<file path="src/rtl/typing_test_core.sv">
// Typing-test game controller: target entry, timed word matching, sequential
// WPM divide and BCD conversion of the result for a multiplexed digit display.
module typing_test_core #(
  parameter int DIGITS = 4,
  parameter int CNT_W  = 20,
  parameter int TIME_W = 16
) (
  input  logic                clk,
  input  logic                rst_n,
  input  logic                sec_tick,
  input  logic                key_valid,
  input  logic [3:0]          key_code,
  input  logic [4*DIGITS-1:0] rand_word,
  output logic [DIGITS-1:0]   digit_en,
  output logic [4*DIGITS-1:0] digit_val,
  output logic [1:0]          mode,
  output logic                done
);

  function automatic longint unsigned pow10(input int n);
    longint unsigned r;
    r = 1;
    for (int i = 0; i < n; i++) r = r * 10;
    return r;
  endfunction

  localparam int DW    = CNT_W + 6;
  localparam int BW    = 4 * DIGITS;
  localparam int PTR_W = $clog2(DIGITS);
  localparam int CW    = $clog2(DW + 1);
  localparam logic [PTR_W-1:0] PTR_TOP = PTR_W'(DIGITS - 1);
  localparam logic [CNT_W-1:0] SAT_C   = CNT_W'(pow10(DIGITS) - 1);
  localparam logic [DW-1:0]    SAT_Q   = DW'(pow10(DIGITS) - 1);

  typedef enum logic [2:0] {S_SELECT, S_LOAD, S_TEST, S_CALC, S_CONV, S_RESULT} state_t;

  state_t             state_q, state_d;
  logic [BW-1:0]      buf_q, buf_d, word_q, word_d;
  logic [CNT_W-1:0]   target_q, target_d, completed_q, completed_d, missed_q, missed_d;
  logic [DIGITS-1:0]  mask_q, mask_d;
  logic [PTR_W-1:0]   ptr_q, ptr_d;
  logic [TIME_W-1:0]  elapsed_q, elapsed_d, rem_q, rem_d, div_q, div_d;
  logic               view_q, view_d, done_q, done_d, key_prev_q;
  logic [CW-1:0]      cnt_q, cnt_d;
  logic [DW-1:0]      dvd_q, dvd_d;
  logic [CNT_W-1:0]   bin_w_q, bin_w_d, bin_m_q, bin_m_d;
  logic [BW-1:0]      bcd_w_q, bcd_w_d, bcd_m_q, bcd_m_d;
  logic [DIGITS-1:0]  disp_en_q, disp_en_d;
  logic [BW-1:0]      disp_val_q, disp_val_d;

  logic               key_ev;
  logic [3:0]         cur_dig, ld_dig;
  logic [PTR_W-1:0]   ld_idx;
  logic [TIME_W:0]    rem_sh;
  logic               q_bit;
  logic [TIME_W-1:0]  rem_sub;
  logic [DW-1:0]      quot;
  logic [BW-1:0]      adj_w, adj_m;

  assign key_ev  = key_valid & ~key_prev_q;
  assign cur_dig = word_q[{ptr_q, 2'b00} +: 4];
  assign ld_idx  = PTR_TOP - cnt_q[PTR_W-1:0];
  assign ld_dig  = buf_q[{ld_idx, 2'b00} +: 4];

  // Restoring divide step: the quotient bit shifts into the vacated dividend LSB.
  assign rem_sh  = {rem_q, dvd_q[DW-1]};
  assign q_bit   = (rem_sh >= {1'b0, div_q});
  assign rem_sub = q_bit ? TIME_W'(rem_sh - {1'b0, div_q}) : rem_sh[TIME_W-1:0];
  assign quot    = {dvd_q[DW-2:0], q_bit};

  generate
    for (genvar gi = 0; gi < DIGITS; gi++) begin : g_adj
      assign adj_w[4*gi +: 4] = (bcd_w_q[4*gi +: 4] >= 4'd5) ? bcd_w_q[4*gi +: 4] + 4'd3 : bcd_w_q[4*gi +: 4];
      assign adj_m[4*gi +: 4] = (bcd_m_q[4*gi +: 4] >= 4'd5) ? bcd_m_q[4*gi +: 4] + 4'd3 : bcd_m_q[4*gi +: 4];
    end
  endgenerate

  always_comb begin
    state_d = state_q;   buf_d = buf_q;           target_d = target_q;
    word_d = word_q;     mask_d = mask_q;         ptr_d = ptr_q;
    completed_d = completed_q; missed_d = missed_q; elapsed_d = elapsed_q;
    view_d = view_q;     cnt_d = cnt_q;           dvd_d = dvd_q;
    rem_d = rem_q;       div_d = div_q;           done_d = 1'b0;
    bin_w_d = bin_w_q;   bin_m_d = bin_m_q;       bcd_w_d = bcd_w_q;  bcd_m_d = bcd_m_q;
    if (key_ev && key_code == 4'hB) begin
      state_d = S_SELECT;
      completed_d = '0; missed_d = '0; elapsed_d = '0;
      mask_d = '1; cnt_d = '0;
    end else begin
      unique case (state_q)
        S_SELECT: if (key_ev) begin
          if (key_code <= 4'd9) begin
            buf_d = {buf_q[BW-5:0], key_code};
          end else if (key_code == 4'hA && buf_q != '0) begin
            state_d = S_LOAD; target_d = '0; cnt_d = '0;
            completed_d = '0; missed_d = '0; elapsed_d = '0;
          end
        end
        S_LOAD: begin
          target_d = target_q * CNT_W'(10) + CNT_W'(ld_dig);
          cnt_d = cnt_q + CW'(1);
          if (cnt_q == CW'(DIGITS - 1)) begin
            state_d = S_TEST; word_d = rand_word; ptr_d = PTR_TOP; mask_d = '1;
          end
        end
        S_TEST: begin
          if (sec_tick && elapsed_q != '1) elapsed_d = elapsed_q + TIME_W'(1);
          if (key_ev) begin
            if (key_code == cur_dig) begin
              mask_d[ptr_q] = 1'b0;
              ptr_d = ptr_q - PTR_W'(1);
              if (ptr_q == '0) begin
                completed_d = completed_q + CNT_W'(1);
                word_d = rand_word; mask_d = '1; ptr_d = PTR_TOP;
                if (completed_d == target_q) begin
                  state_d = S_CALC; cnt_d = '0; rem_d = '0;
                  dvd_d = DW'(completed_d) * DW'(60);
                  div_d = (elapsed_d == '0) ? TIME_W'(1) : elapsed_d;
                end
              end
            end else if (missed_q != '1) begin
              missed_d = missed_q + CNT_W'(1);
            end
          end
        end
        S_CALC: begin
          dvd_d = quot; rem_d = rem_sub; cnt_d = cnt_q + CW'(1);
          if (cnt_q == CW'(DW - 1)) begin
            state_d = S_CONV; cnt_d = '0; bcd_w_d = '0; bcd_m_d = '0;
            bin_w_d = (quot > SAT_Q) ? SAT_C : quot[CNT_W-1:0];
            bin_m_d = (missed_q > SAT_C) ? SAT_C : missed_q;
          end
        end
        S_CONV: begin
          {bcd_w_d, bin_w_d} = {adj_w, bin_w_q} << 1;
          {bcd_m_d, bin_m_d} = {adj_m, bin_m_q} << 1;
          cnt_d = cnt_q + CW'(1);
          if (cnt_q == CW'(CNT_W - 1)) begin
            state_d = S_RESULT; done_d = 1'b1; view_d = 1'b0;
          end
        end
        S_RESULT: if (key_ev && key_code == 4'hA) view_d = ~view_q;
        default: state_d = S_SELECT;
      endcase
    end
  end

  // Display registers follow the registered state, so they trail it by a cycle.
  always_comb begin
    disp_en_d  = '1;
    disp_val_d = '0;
    unique case (state_q)
      S_SELECT: disp_val_d = buf_q;
      S_TEST:   begin disp_en_d = mask_q; disp_val_d = word_q; end
      S_RESULT: disp_val_d = view_q ? bcd_m_q : bcd_w_q;
      default:  disp_en_d = '0;
    endcase
  end

  always_comb begin
    unique case (state_q)
      S_SELECT: mode = 2'd0;
      S_TEST:   mode = 2'd1;
      S_RESULT: mode = 2'd2;
      default:  mode = 2'd3;
    endcase
  end

  always_ff @(posedge clk) begin
    if (!rst_n) begin
      state_q <= S_SELECT; buf_q <= '0; target_q <= '0; word_q <= '0;
      mask_q <= '1; ptr_q <= '0; completed_q <= '0; missed_q <= '0;
      elapsed_q <= '0; view_q <= 1'b0; cnt_q <= '0; dvd_q <= '0;
      rem_q <= '0; div_q <= '0; done_q <= 1'b0; key_prev_q <= 1'b0;
      bin_w_q <= '0; bin_m_q <= '0; bcd_w_q <= '0; bcd_m_q <= '0;
      disp_en_q <= '1; disp_val_q <= '0;
    end else begin
      state_q <= state_d; buf_q <= buf_d; target_q <= target_d; word_q <= word_d;
      mask_q <= mask_d; ptr_q <= ptr_d; completed_q <= completed_d; missed_q <= missed_d;
      elapsed_q <= elapsed_d; view_q <= view_d; cnt_q <= cnt_d; dvd_q <= dvd_d;
      rem_q <= rem_d; div_q <= div_d; done_q <= done_d; key_prev_q <= key_valid;
      bin_w_q <= bin_w_d; bin_m_q <= bin_m_d; bcd_w_q <= bcd_w_d; bcd_m_q <= bcd_m_d;
      disp_en_q <= disp_en_d; disp_val_q <= disp_val_d;
    end
  end

  assign digit_en  = disp_en_q;
  assign digit_val = disp_val_q;
  assign done      = done_q;

endmodule

</file>
<file path="config.mk">
export PLATFORM = ihp-sg13g2
export DESIGN_NAME = typing_test_core
export DESIGN_NICKNAME = d
export VERILOG_FILES = /design/src/rtl/typing_test_core.sv
export SDC_FILE = /design/constraint.sdc
export NUM_CORES = 1
export LEC_CHECK = 0
export BUFFER_PORTS_ARGS = -buffer_cell sg13g2_buf_2
export CAP_MARGIN = 40
export CORE_ASPECT_RATIO = 0.7
export CORE_MARGIN = 22
export CORE_UTILIZATION = 55
export DETAILED_ROUTE_END_ITERATION = 12
export PLACE_DENSITY_LB_ADDON = 0.08
export REMOVE_ABC_BUFFERS = 1
export SLEW_MARGIN = 20
export SYNTH_ARGS = -nofsm -noshare
export SYNTH_HDL_FRONTEND = slang
export SYNTH_SLANG_ARGS = --single-unit
</file>
<file path="constraint.sdc">
create_clock -name clk -period 6.9 [get_ports clk]
set_input_delay 0 -clock clk [delete_from_list [all_inputs] [get_ports clk]]
set_output_delay 0 -clock clk [all_outputs]
set_load 0.005 [all_outputs]
</file>
==> results_dict.tcl, run 1 <==
set metrics [dict create \
    critPathMaxFanout 8 \
    final_cell_mix "nor2_1, nand2_1, buf_1" \
    required_ps 7050 \
    fmax_ghz 0.2501 \
    yosysSeqAreaShare_pct 33.08 \
    fanout_violations 0 \
    n_antenna_cell 0 \
    antenna_found_initial 0 \
    critPathArrivalTime_ps 4140 \
    route.metal4.wl_mm 2.846 \
    layout_commonest_cell "nor2_1" \
    cts.sinks 275 \
    leakage_nw 2055 \
    synthMuxAreaShare_pct 3.693 \
    htree_levels 3 \
    vias 21280 \
    grt.overflow.total 0 \
    cap_violations 0 \
    synth_compound_area_share_pct 18.22 \
    drt_iter0_drc 1222 \
    switching_power_mw 0.6007 \
    numCtsBuffers 44 \
    cts_tree "done" \
    tap_cells 0 \
    grt_pass1_vias 21360 \
    synth_comb_area_leader "simple AND/OR/NAND/NOR gates" \
    die_area_um2 100300 \
    cp-end-kind "register" \
    dp.final_hpwl_mm 70.60 \
    chipHeight_um 271.7 \
    power.internal_mw 3.250 \
    drc 0 \
    port_buffers 46 \
    pwr-share-clk_pct 40.8 \
    yosysUniqueCellTypes 42 \
    syn_area_um2 40740 \
    postRouteWirelength_mm 89.14 \
    fin_nets 3341 \
    cts_resized 0 \
    worstSetupStartpointType "register" \
    rsz0062_at_grt "false" \
    cts-root-buf "buf_16" \
    setup_tns_ps 0 \
    final_cells 3321 \
    cts_buffer_depth 3 \
    hp-class "in2reg" \
    switching_share_pct 15.59 \
    fin_skew_ps 5.126 \
    clk_pin_slew_ps 30 \
    utilization_pct 59.34 \
    critical_path_class "reg2reg" \
    slew_headroom_pct 70.61 \
    vdd_ir_drop_max_v 0.001575 \
    hold_violations 0 \
    post-route-min-period_ps 3998 \
    post_synth_xor_area_fraction_pct 6.415 \
    insertion_delay_ps 270 \
    seqPwrFrac_pct 56.2 \
    synth.avg_cell_area_um2 13.25 \
    syn_inst 3075 \
    status "finished, final reports clean" \
    p_per_area_nw_per_um2 88.10 \
    yosys.area_share.simple_pct 27.49 \
    metal3_length_mm 45.11 \
    p_comb_share_pct 3.1 \
    placed_cells 3254 \
    area_delta_synth_final_pct 7.358 \
    whs_path_depth 4 \
    drive_above_1_share_pct 3.854 \
    setup_viol 0 \
    start_util_pct 55.27 \
    ant_nets 0 \
    routedWlPerCell_um 26.84 \
    grt_max_degree 9 \
    coreArea_um2 73700 \
    num_rows 60 \
    period_share_pct 57.95 \
    gp_congestion 0.5112 \
    rr_worst_depth 14 \
    top_layer "Metal5" \
    synth-seq-cells 275 \
    drv_slew 0 \
    grt_pass1_wl_mm 139.8 \
    yosys_warnings 1 \
    die_w_um 369.3 \
    synth_flop_cell "dfrbpq_1" \
    dr.pass1.iters 5 \
    io_pins 47 \
    wl_metal2_mm 40.98 \
    worst_slew_pin_slew_ps 736.8 \
    vias_per_cell 6.407 \
    grt_usage_pct 11.37 \
]
-- cell families after synthesis --
logic type,after synthesis
AOI/OAI and AO/OA,737
xor gates and xnor gates,180
buffers and inverters,515
DFF,275
muxes,74
other,1
and+or+nand+nor,1293
-- area by class of cell --
class / instances / area (um^2)
tie cells: 275 / 1996
fillers: 4103 / 29970
flip-flops and latches: 275 / 13470
inverters: 89 / 493.5
repair buffers: 348 / 2763
multi-input cells: 2284 / 22740
clock buffers: 50 / 2268
-- worst paths after layout --
| path | to | slack, ps | from |
|---|---|---|---|
| max reg2reg | div_q[11]$_SDFFE_PN0P_ | 2900 | completed_q[3]$_SDFFE_PP0P_ |
| min reg2reg | mask_q[0]$_SDFFE_PP1P_ | 280 | mask_q[0]$_SDFFE_PP1P_ |
| min | elapsed_q[0]$_SDFFE_PP0P_ | 60 | sec_tick |
| max | div_q[11]$_SDFFE_PN0P_ | 2900 | completed_q[3]$_SDFFE_PP0P_ |
-- critical path: stages, from the launching register on --
cell and delay [ps]:
dfrbpq_1 210, buf_1 190, nand4_1 380, nor4_1 690
xnor2_1 500, xnor2_1 200, o21ai_1 80, nor4_1 150
nand4_1 160, nor3_1 440, buf_1 260, buf_1 190
buf_1 180, mux2_1 190, nor2_1 50
-- power groups by stage --
stage | logic (mW) | registers, mW | clock network (mW)
after floorplan | 0.0632 | 2.18 | 0
after CTS | 0.115 | 2.16 | 1.58
after global placement | 0.108 | 2.18 | 0
final | 0.118 | 2.16 | 1.57
after global routing | 0.132 | 2.16 | 1.64
after detailed placement | 0.108 | 2.18 | 0
-- cells in the mapped netlist (all sizes together) (12+ instances only) --
cell type / number / share of area [%]
buf: 426 / 9.9
nor2: 364 / 6.5
nand2: 296 / 5.3
dfrbpq: 275 / 33
o21ai: 253 / 5.6
a21oi: 251 / 5.6
xnor2: 129 / 4.6
nand3: 126 / 2.8
a22oi: 124 / 3.3
nor3: 108 / 2.5
and2: 89 / 2.0
inv: 89 / 1.2
mux2: 66 / 2.9
nand2b: 65 / 1.5
a221oi: 63 / 2.2
xor2: 51 / 1.8
nor2b: 50 / 1.1
nor4: 48 / 1.5
a21o: 46 / 1.4
nand4: 43 / 1.1
nand3b: 29 / 0.90
or2: 22 / 0.49
and3: 17 / 0.53
or3: 17 / 0.53
and4: 12 / 0.43
-- per-layer routing --
| metal | GRT usage (%) | vias to the layer above |
|---|---|---|
| Metal4 | 0.09437 | 8 |
| Metal2 | 24.61 | 9804 |
| Metal3 | 20.99 | 576 |
| Metal5 | 0.07772 | - |
| Metal1 | - | 10890 |
-- what timing repair did --
action                                 CTS  global route
hold buffers                            17             0
endpoints found under the hold margin   17             0
setup buffers                            0             0
-- metrics by stage --
step / power, mW / hold slack (ps) / area, um^2 / setup WS, ps
3_5_place_dp: 2.290 / 168.4 / 41190 / 3037
6_report: 3.853 / 59.94 / 43730 / 2902
4_1_cts: 3.859 / 16.76 / 43730 / 3047
3_3_place_gp: 2.290 / 164.3 / 41190 / 3233
2_1_floorplan: 2.244 / 86.54 / 38700 / 2749
5_1_grt: 3.932 / 46.87 / 43730 / 2594
-- flip-flops by register name, summed over array words and instances, names as in the netlist, 16 cells and up --
name,cells
digit_val,16
bcd_w_q,16
rem_q,16
dvd_q,26
buf_q,16
bin_m_q,20
div_q,16
completed_q,20
bin_w_q,20
word_q,16
elapsed_q,16
target_q,20
bcd_m_q,16
missed_q,20
(Power assumes the default switching activity.)
==> run 2, diff against run 1 <==
==> constraint.sdc (replaced) <==
create_clock -name clk -period 3.4 [get_ports clk]
set_input_delay 0 -clock clk [delete_from_list [all_inputs] [get_ports clk]]
set_output_delay 0 -clock clk [all_outputs]
set_load 0.005 [all_outputs]
==> run 2 against run 1 <==
Effect of this change: sequential share of layout area decreased by 0.25 points; first-iteration DRC count increased by 7.2%; clock skew increased by 12 ps; fmax increased by 26%; setup slack got worse by 2700 ps; non-clock buffer count increased by 35; combinational power increased by 110%; flip-flop and latch count unchanged; wire length increased by 0.67%; count of clock-buffer cells in the layout unchanged; hold slack got worse by 1.1 ps; critical endpoint is now dvd_q[12]$_SDFFE_PN0P_; largest cell class unchanged; highest routed layer unchanged.
==> results_dict.tcl, run 2 (synthesis results as in run 1) <==
set metrics [dict create \
    status "finished, final reports clean" \
    hp-class "in2reg" \
    layout_commonest_cell "nor2_1" \
    routedWlPerCell_um 26.74 \
    metal3_length_mm 45.38 \
    post-route-min-period_ps 3178 \
    drive_above_1_share_pct 4.350 \
    worst_slack_ps 221.8 \
    placed_area_um2 41480 \
    insertion_delay_ps 280 \
    setup_viol 0 \
    cp-end-kind "register" \
    cts-root-buf "buf_16" \
    port_buffers 46 \
    worstSetupStartpoint "completed_q[6]$_SDFFE_PP0P_" \
    required_ps 3550 \
    cts_tree "done" \
    leakage_nw 2041 \
    n_antenna_cell 0 \
    gp_congestion 0.4804 \
    cap_violations 0 \
    slowest_stage "nor4_1" \
    vdd_ir_drop_max_v 0.01012 \
    total_power_mw 7.839 \
    postRouteWirelength_mm 89.74 \
    rsz0062_at_grt "false" \
    utilization_pct 59.83 \
    regMostFlops "dvd_q" \
    fanout_violations 0 \
    dr.pass1.iters 5 \
    largest_register_ff_count 26 \
    cts.sinks 275 \
    tap_cells 0 \
    start_util_pct 55.27 \
    cpLargestDelayFamily "simple AND/OR/NAND/NOR gates" \
    grt_usage_pct 11.49 \
    post-route-cell-area_um2 44090 \
    dp.final_hpwl_mm 71.07 \
    fin_nets 3376 \
    critical_path_class "reg2reg" \
    final_cell_mix "nor2_1, buf_1, nand2_1" \
    antenna_found_initial 0 \
    min-delay-start "key_code[1]" \
    vias_per_cell 6.417 \
    numCtsBuffers 44 \
    route.metal4.wl_mm 2.827 \
    drt_iter0_drc 1310 \
    clk_pin_slew_ps 30 \
    io_pins 47 \
    top_layer "Metal5" \
    grt_pass1_vias 21470 \
    area_delta_synth_final_pct 8.240 \
    ant_nets 0 \
    grt_pass1_wl_mm 141.1 \
    hold_violations 0 \
    worst_path_largest_cell_delay_ps 310 \
    die_w_um 369.3 \
    chipHeight_um 271.7 \
    grt.overflow.total 0 \
    place_ws_ps 287.2 \
    drc 0 \
    cts_buffer_depth 3 \
    critPathArrivalTime_ps 3330 \
    slew_headroom_pct 81.14 \
    coreArea_um2 73700 \
    htree_levels 3 \
    critPathMostFrequentCell "buf_1" \
    worst_slew_pin_slew_ps 472.9 \
    period_share_pct 93.48 \
    drv_slew 0 \
    grt_max_degree 9 \
    path_buf_inv 6 \
    path_cells "buf_1, buf_1, buf_1, xor2_1, xnor2_1, nand3_1, or4_1, nor4_1, nand3_1, nor4_1, nand2b_1, a21o_1, buf_8, buf_1, buf_1, nand2b_1, a21oi_1" \
    fin_skew_ps 17.38 \
    critPathMaxFanout 8 \
    fmax_ghz 0.3146 \
    num_rows 60 \
    r2r-start "completed_q[6]$_SDFFE_PP0P_" \
    p_per_area_nw_per_um2 177.8 \
    vias 21530 \
    die_area_um2 100300 \
    wl_metal2_mm 41.44 \
    worstSetupStartpointType "register" \
]
## run 2: cell count changes in the layout (fill, tap and decap cells not counted)
| cell | previous run | this run |
|---|---|---|
| buf_1 | 285 | 300 |
| buf_2 | 46 | 59 |
| buf_8 | 0 | 3 |
| buf_4 | 0 | 2 |
| dlygate4sd3_1 | 17 | 19 |
## run 2: where the power goes
| part | total, mW | switching (mW) | internal [mW] |
|---|---|---|---|
| logic | 0.245 | 0.170 | 0.0750 |
| registers | 4.39 | 0.00745 | 4.39 |
| clock network | 3.20 | 1.06 | 2.14 |
| total | 7.84 | 1.24 | 6.60 |
## run 2: metal layers
layer	up-vias	GRT usage, %
Metal5	-	0
Metal4	18	0.09437
Metal3	648	21.10
Metal2	9906	25.13
Metal1	10960	-
## run 2: stage by stage
stage / setup TNS, ps / std cells / hold slack [ps]
after CTS: 0 / 3352 / 21.73
final: 0 / 3356 / 58.85
after global routing: 0 / 3356 / 12.38
after floorplan: -46810 / 2923 / 86.54
after global placement: 0 / 3282 / 162.5
after detailed placement: 0 / 3283 / 166.4
## run 2: tightest hold or removal path, stage by stage
cell and delay, ps:
buf_2 100, mux2_1 130, and2_1 70
## run 2: path summary, 6_finish.rpt
kind | endpoint | slack [ps] | cells past startpoint
worst min register to register | bin_m_q[17]$_SDFFE_PN0P_ | 290 | 2
worst max register to register | dvd_q[12]$_SDFFE_PN0P_ | 220 | 17
worst max-delay path | dvd_q[12]$_SDFFE_PN0P_ | 220 | 17
worst min-delay path | buf_q[1]$_SDFFE_PN0P_ | 60 | 3
## run 2: repair_timing
action / 4_1_cts / 5_1_grt
setup buffers: 0 / 4
setup endpoints to repair: 0 / 11
hold endpoints to repair: 19 / 0
hold buffers: 19 / 0
resized for setup: 0 / 0
## run 2: final cells by class
cell class	count	area, um^2
timing repair buffer	383	3123
clock buffer	50	2268
fill	4070	29610
multi-input combinational	2284	22740
inverter	89	493.5
tie	275	1996
sequential	275	13470
==> run 3, diff against run 2 <==
--- a/config.mk
+++ b/config.mk
@@ -10,6 +10,7 @@
 export CORE_ASPECT_RATIO = 0.7
 export CORE_MARGIN = 22
 export CORE_UTILIZATION = 55
+export CTS_BUF_LIST = sg13g2_buf_4
 export DETAILED_ROUTE_END_ITERATION = 12
 export PLACE_DENSITY_LB_ADDON = 0.08
 export REMOVE_ABC_BUFFERS = 1
==> constraint.sdc (replaced) <==
create_clock -name clk -period 3 [get_ports clk]
set_input_delay 0 -clock clk [delete_from_list [all_inputs] [get_ports clk]]
set_output_delay 0 -clock clk [all_outputs]
set_load 0.005 [all_outputs]
==> run 3 against run 2 <==
Effect of this change: combinational power grew 16%; hold slack gained 55 ps; highest routed layer unchanged; setup slack lost 110 ps; die area is the same.
==> results_dict.tcl, run 3 (synthesis results as in run 1) <==
set metrics [dict create \
    status "finished, final reports clean" \
    critPathMaxFanout 8 \
    gp_congestion 0.5087 \
    period_share_pct 96.44 \
    io_pins 47 \
    postRouteWirelength_mm 89.43 \
    grt.overflow.total 0 \
    p_per_area_nw_per_um2 162.1 \
    rrSetupSlack_ps 110 \
    drv_slew 0 \
    chipHeight_um 271.7 \
    slowest_stage "dfrbpq_2" \
    fmax_ghz 0.3456 \
    required_ps 3310 \
    vdd_ir_drop_max_v 0.005682 \
    vias 21830 \
    cts.sinks 275 \
    total_power_mw 7.064 \
    final_cell_mix "nor2_1, buf_1, nand2_1" \
    fanout_violations 0 \
    insertion_delay_ps 440 \
    clk_pin_slew_ps 50 \
    ant_nets 0 \
    cts_buffer_depth 3 \
    port_buffers 46 \
    dr.pass1.iters 5 \
    path_cells "buf_1, buf_1, buf_2, nor2b_1, a22oi_1, o21ai_1, a221oi_1, buf_2, a221oi_1, nand3b_1, a21oi_1, a221oi_1, o21ai_1, buf_2, buf_1, a21oi_1, nor2b_1, o21ai_1, mux2_1, o21ai_1" \
    critPathMostFrequentCell "o21ai_1" \
    worst_slew_pin_slew_ps 668.0 \
    start_util_pct 55.27 \
    htree_levels 3 \
    seqPwrFrac_pct 70.0 \
    num_rows 60 \
    tap_cells 0 \
    n_antenna_cell 0 \
    fin_skew_ps 33.45 \
    final_cells 3464 \
    worst_path_largest_cell_delay_ps 240 \
    utilization_pct 59.14 \
    die_area_um2 100300 \
    critPathArrivalTime_ps 3200 \
    grt_pass1_vias 21590 \
    switching_power_mw 1.199 \
    vias_per_cell 6.302 \
    die_w_um 369.3 \
    power.internal_mw 5.863 \
    switching_share_pct 16.97 \
    area_delta_synth_final_pct 6.997 \
    drc 0 \
    regMostFlops "dvd_q" \
    drt_iter0_drc 1252 \
    grt_usage_pct 11.36 \
    leakage_nw 2029 \
    post-route-min-period_ps 2893 \
    dp.final_hpwl_mm 70.55 \
    layout_commonest_cell "nor2_1" \
    grt_pass1_wl_mm 139.7 \
    antenna_found_initial 0 \
    numCtsBuffers 58 \
    drive_above_1_share_pct 6.091 \
    grt_max_degree 9 \
    p_comb_share_pct 4.0 \
    largest_register_ff_count 26 \
    worstSetupStartpointType "register" \
    cap_violations 0 \
    placed_cells 3311 \
    cts-root-buf "buf_4" \
    hold_violations 0 \
    slew_headroom_pct 73.36 \
    coreArea_um2 73700 \
    cts_tree "done" \
    routedWlPerCell_um 25.82 \
    hp-class "in2reg" \
    pwr-share-clk_pct 26.0 \
    critical_path_class "reg2reg" \
    setup_viol 0 \
    fin_nets 3455 \
    cp-end-kind "register" \
]
[run 3: routing by layer]
| layer | routed length [um] | up-vias | global-route usage [%] |
|---|---|---|---|
| Metal1 | - | 11140 | - |
| Metal2 | 41150 | 10010 | 24.65 |
| Metal3 | 45170 | 664 | 20.95 |
| Metal4 | 3001 | 18 | 0.1201 |
| Metal5 | 105 | - | 0.01014 |
[run 3: path summary, 6_finish.rpt]
| path | startpoint | endpoint | cells past startpoint |
|---|---|---|---|
| max reg2reg | completed_q[5]$_SDFFE_PP0P_ | dvd_q[20]$_SDFFE_PN0P_ | 20 |
| min | key_valid | key_prev_q$_SDFF_PN0_ | 3 |
| min reg2reg | bin_w_q[18]$_SDFFE_PN0P_ | bin_w_q[19]$_SDFFE_PN0P_ | 2 |
| max | completed_q[5]$_SDFFE_PP0P_ | dvd_q[20]$_SDFFE_PN0P_ | 20 |
[run 3: worst max-delay path: cells and delay by family (launching register included)]
family          cells  cell delay, ps
compound gates     10            1070
buf+inv             6             880
simple gates        3             430
flops               1             240
mux                 1             140
[run 3: power by group through the flow]
stage	sequential [mW]	clock, mW	combinational [mW]
floorplan	5.02	0	0.145
global placement	5.02	0	0.251
detailed placement	5.02	0	0.252
CTS	4.95	1.84	0.273
global route	4.94	2.00	0.313
finish	4.95	1.83	0.284
[run 3: repair_timing]
| action | in CTS | in global routing |
|---|---|---|
| endpoints found under the setup margin | 0 | 60 |
| resized for setup | 0 | 27 |
| hold buffers | 23 | 0 |
| endpoints found under the hold margin | 30 | 0 |
| setup buffers | 0 | 37 |
[run 3: final cells by class]
type / instances / area (um^2)
fillers: 4179 / 30120
multi-input cells: 2284 / 22780
flip-flops and latches: 275 / 13480
repair buffers: 448 / 3703
tie cells: 275 / 1996
clock buffers: 65 / 943.5
inverters: 89 / 493.5
clock inverters: 28 / 185.1
[run 3: stage by stage]
stage | area, um^2 | TNS (ps) | hold WS, ps | worst slack (ps)
after floorplan | 38700 | -94290 | 86.54 | -1151
after global routing | 43590 | -57.43 | 43.57 | -25.46
after CTS | 43190 | 0 | 79.52 | 7.083
final | 43590 | 0 | 113.4 | 106.8
after detailed placement | 41680 | 0 | 164.4 | 54.31
after global placement | 41680 | 0 | 162.1 | 95.31
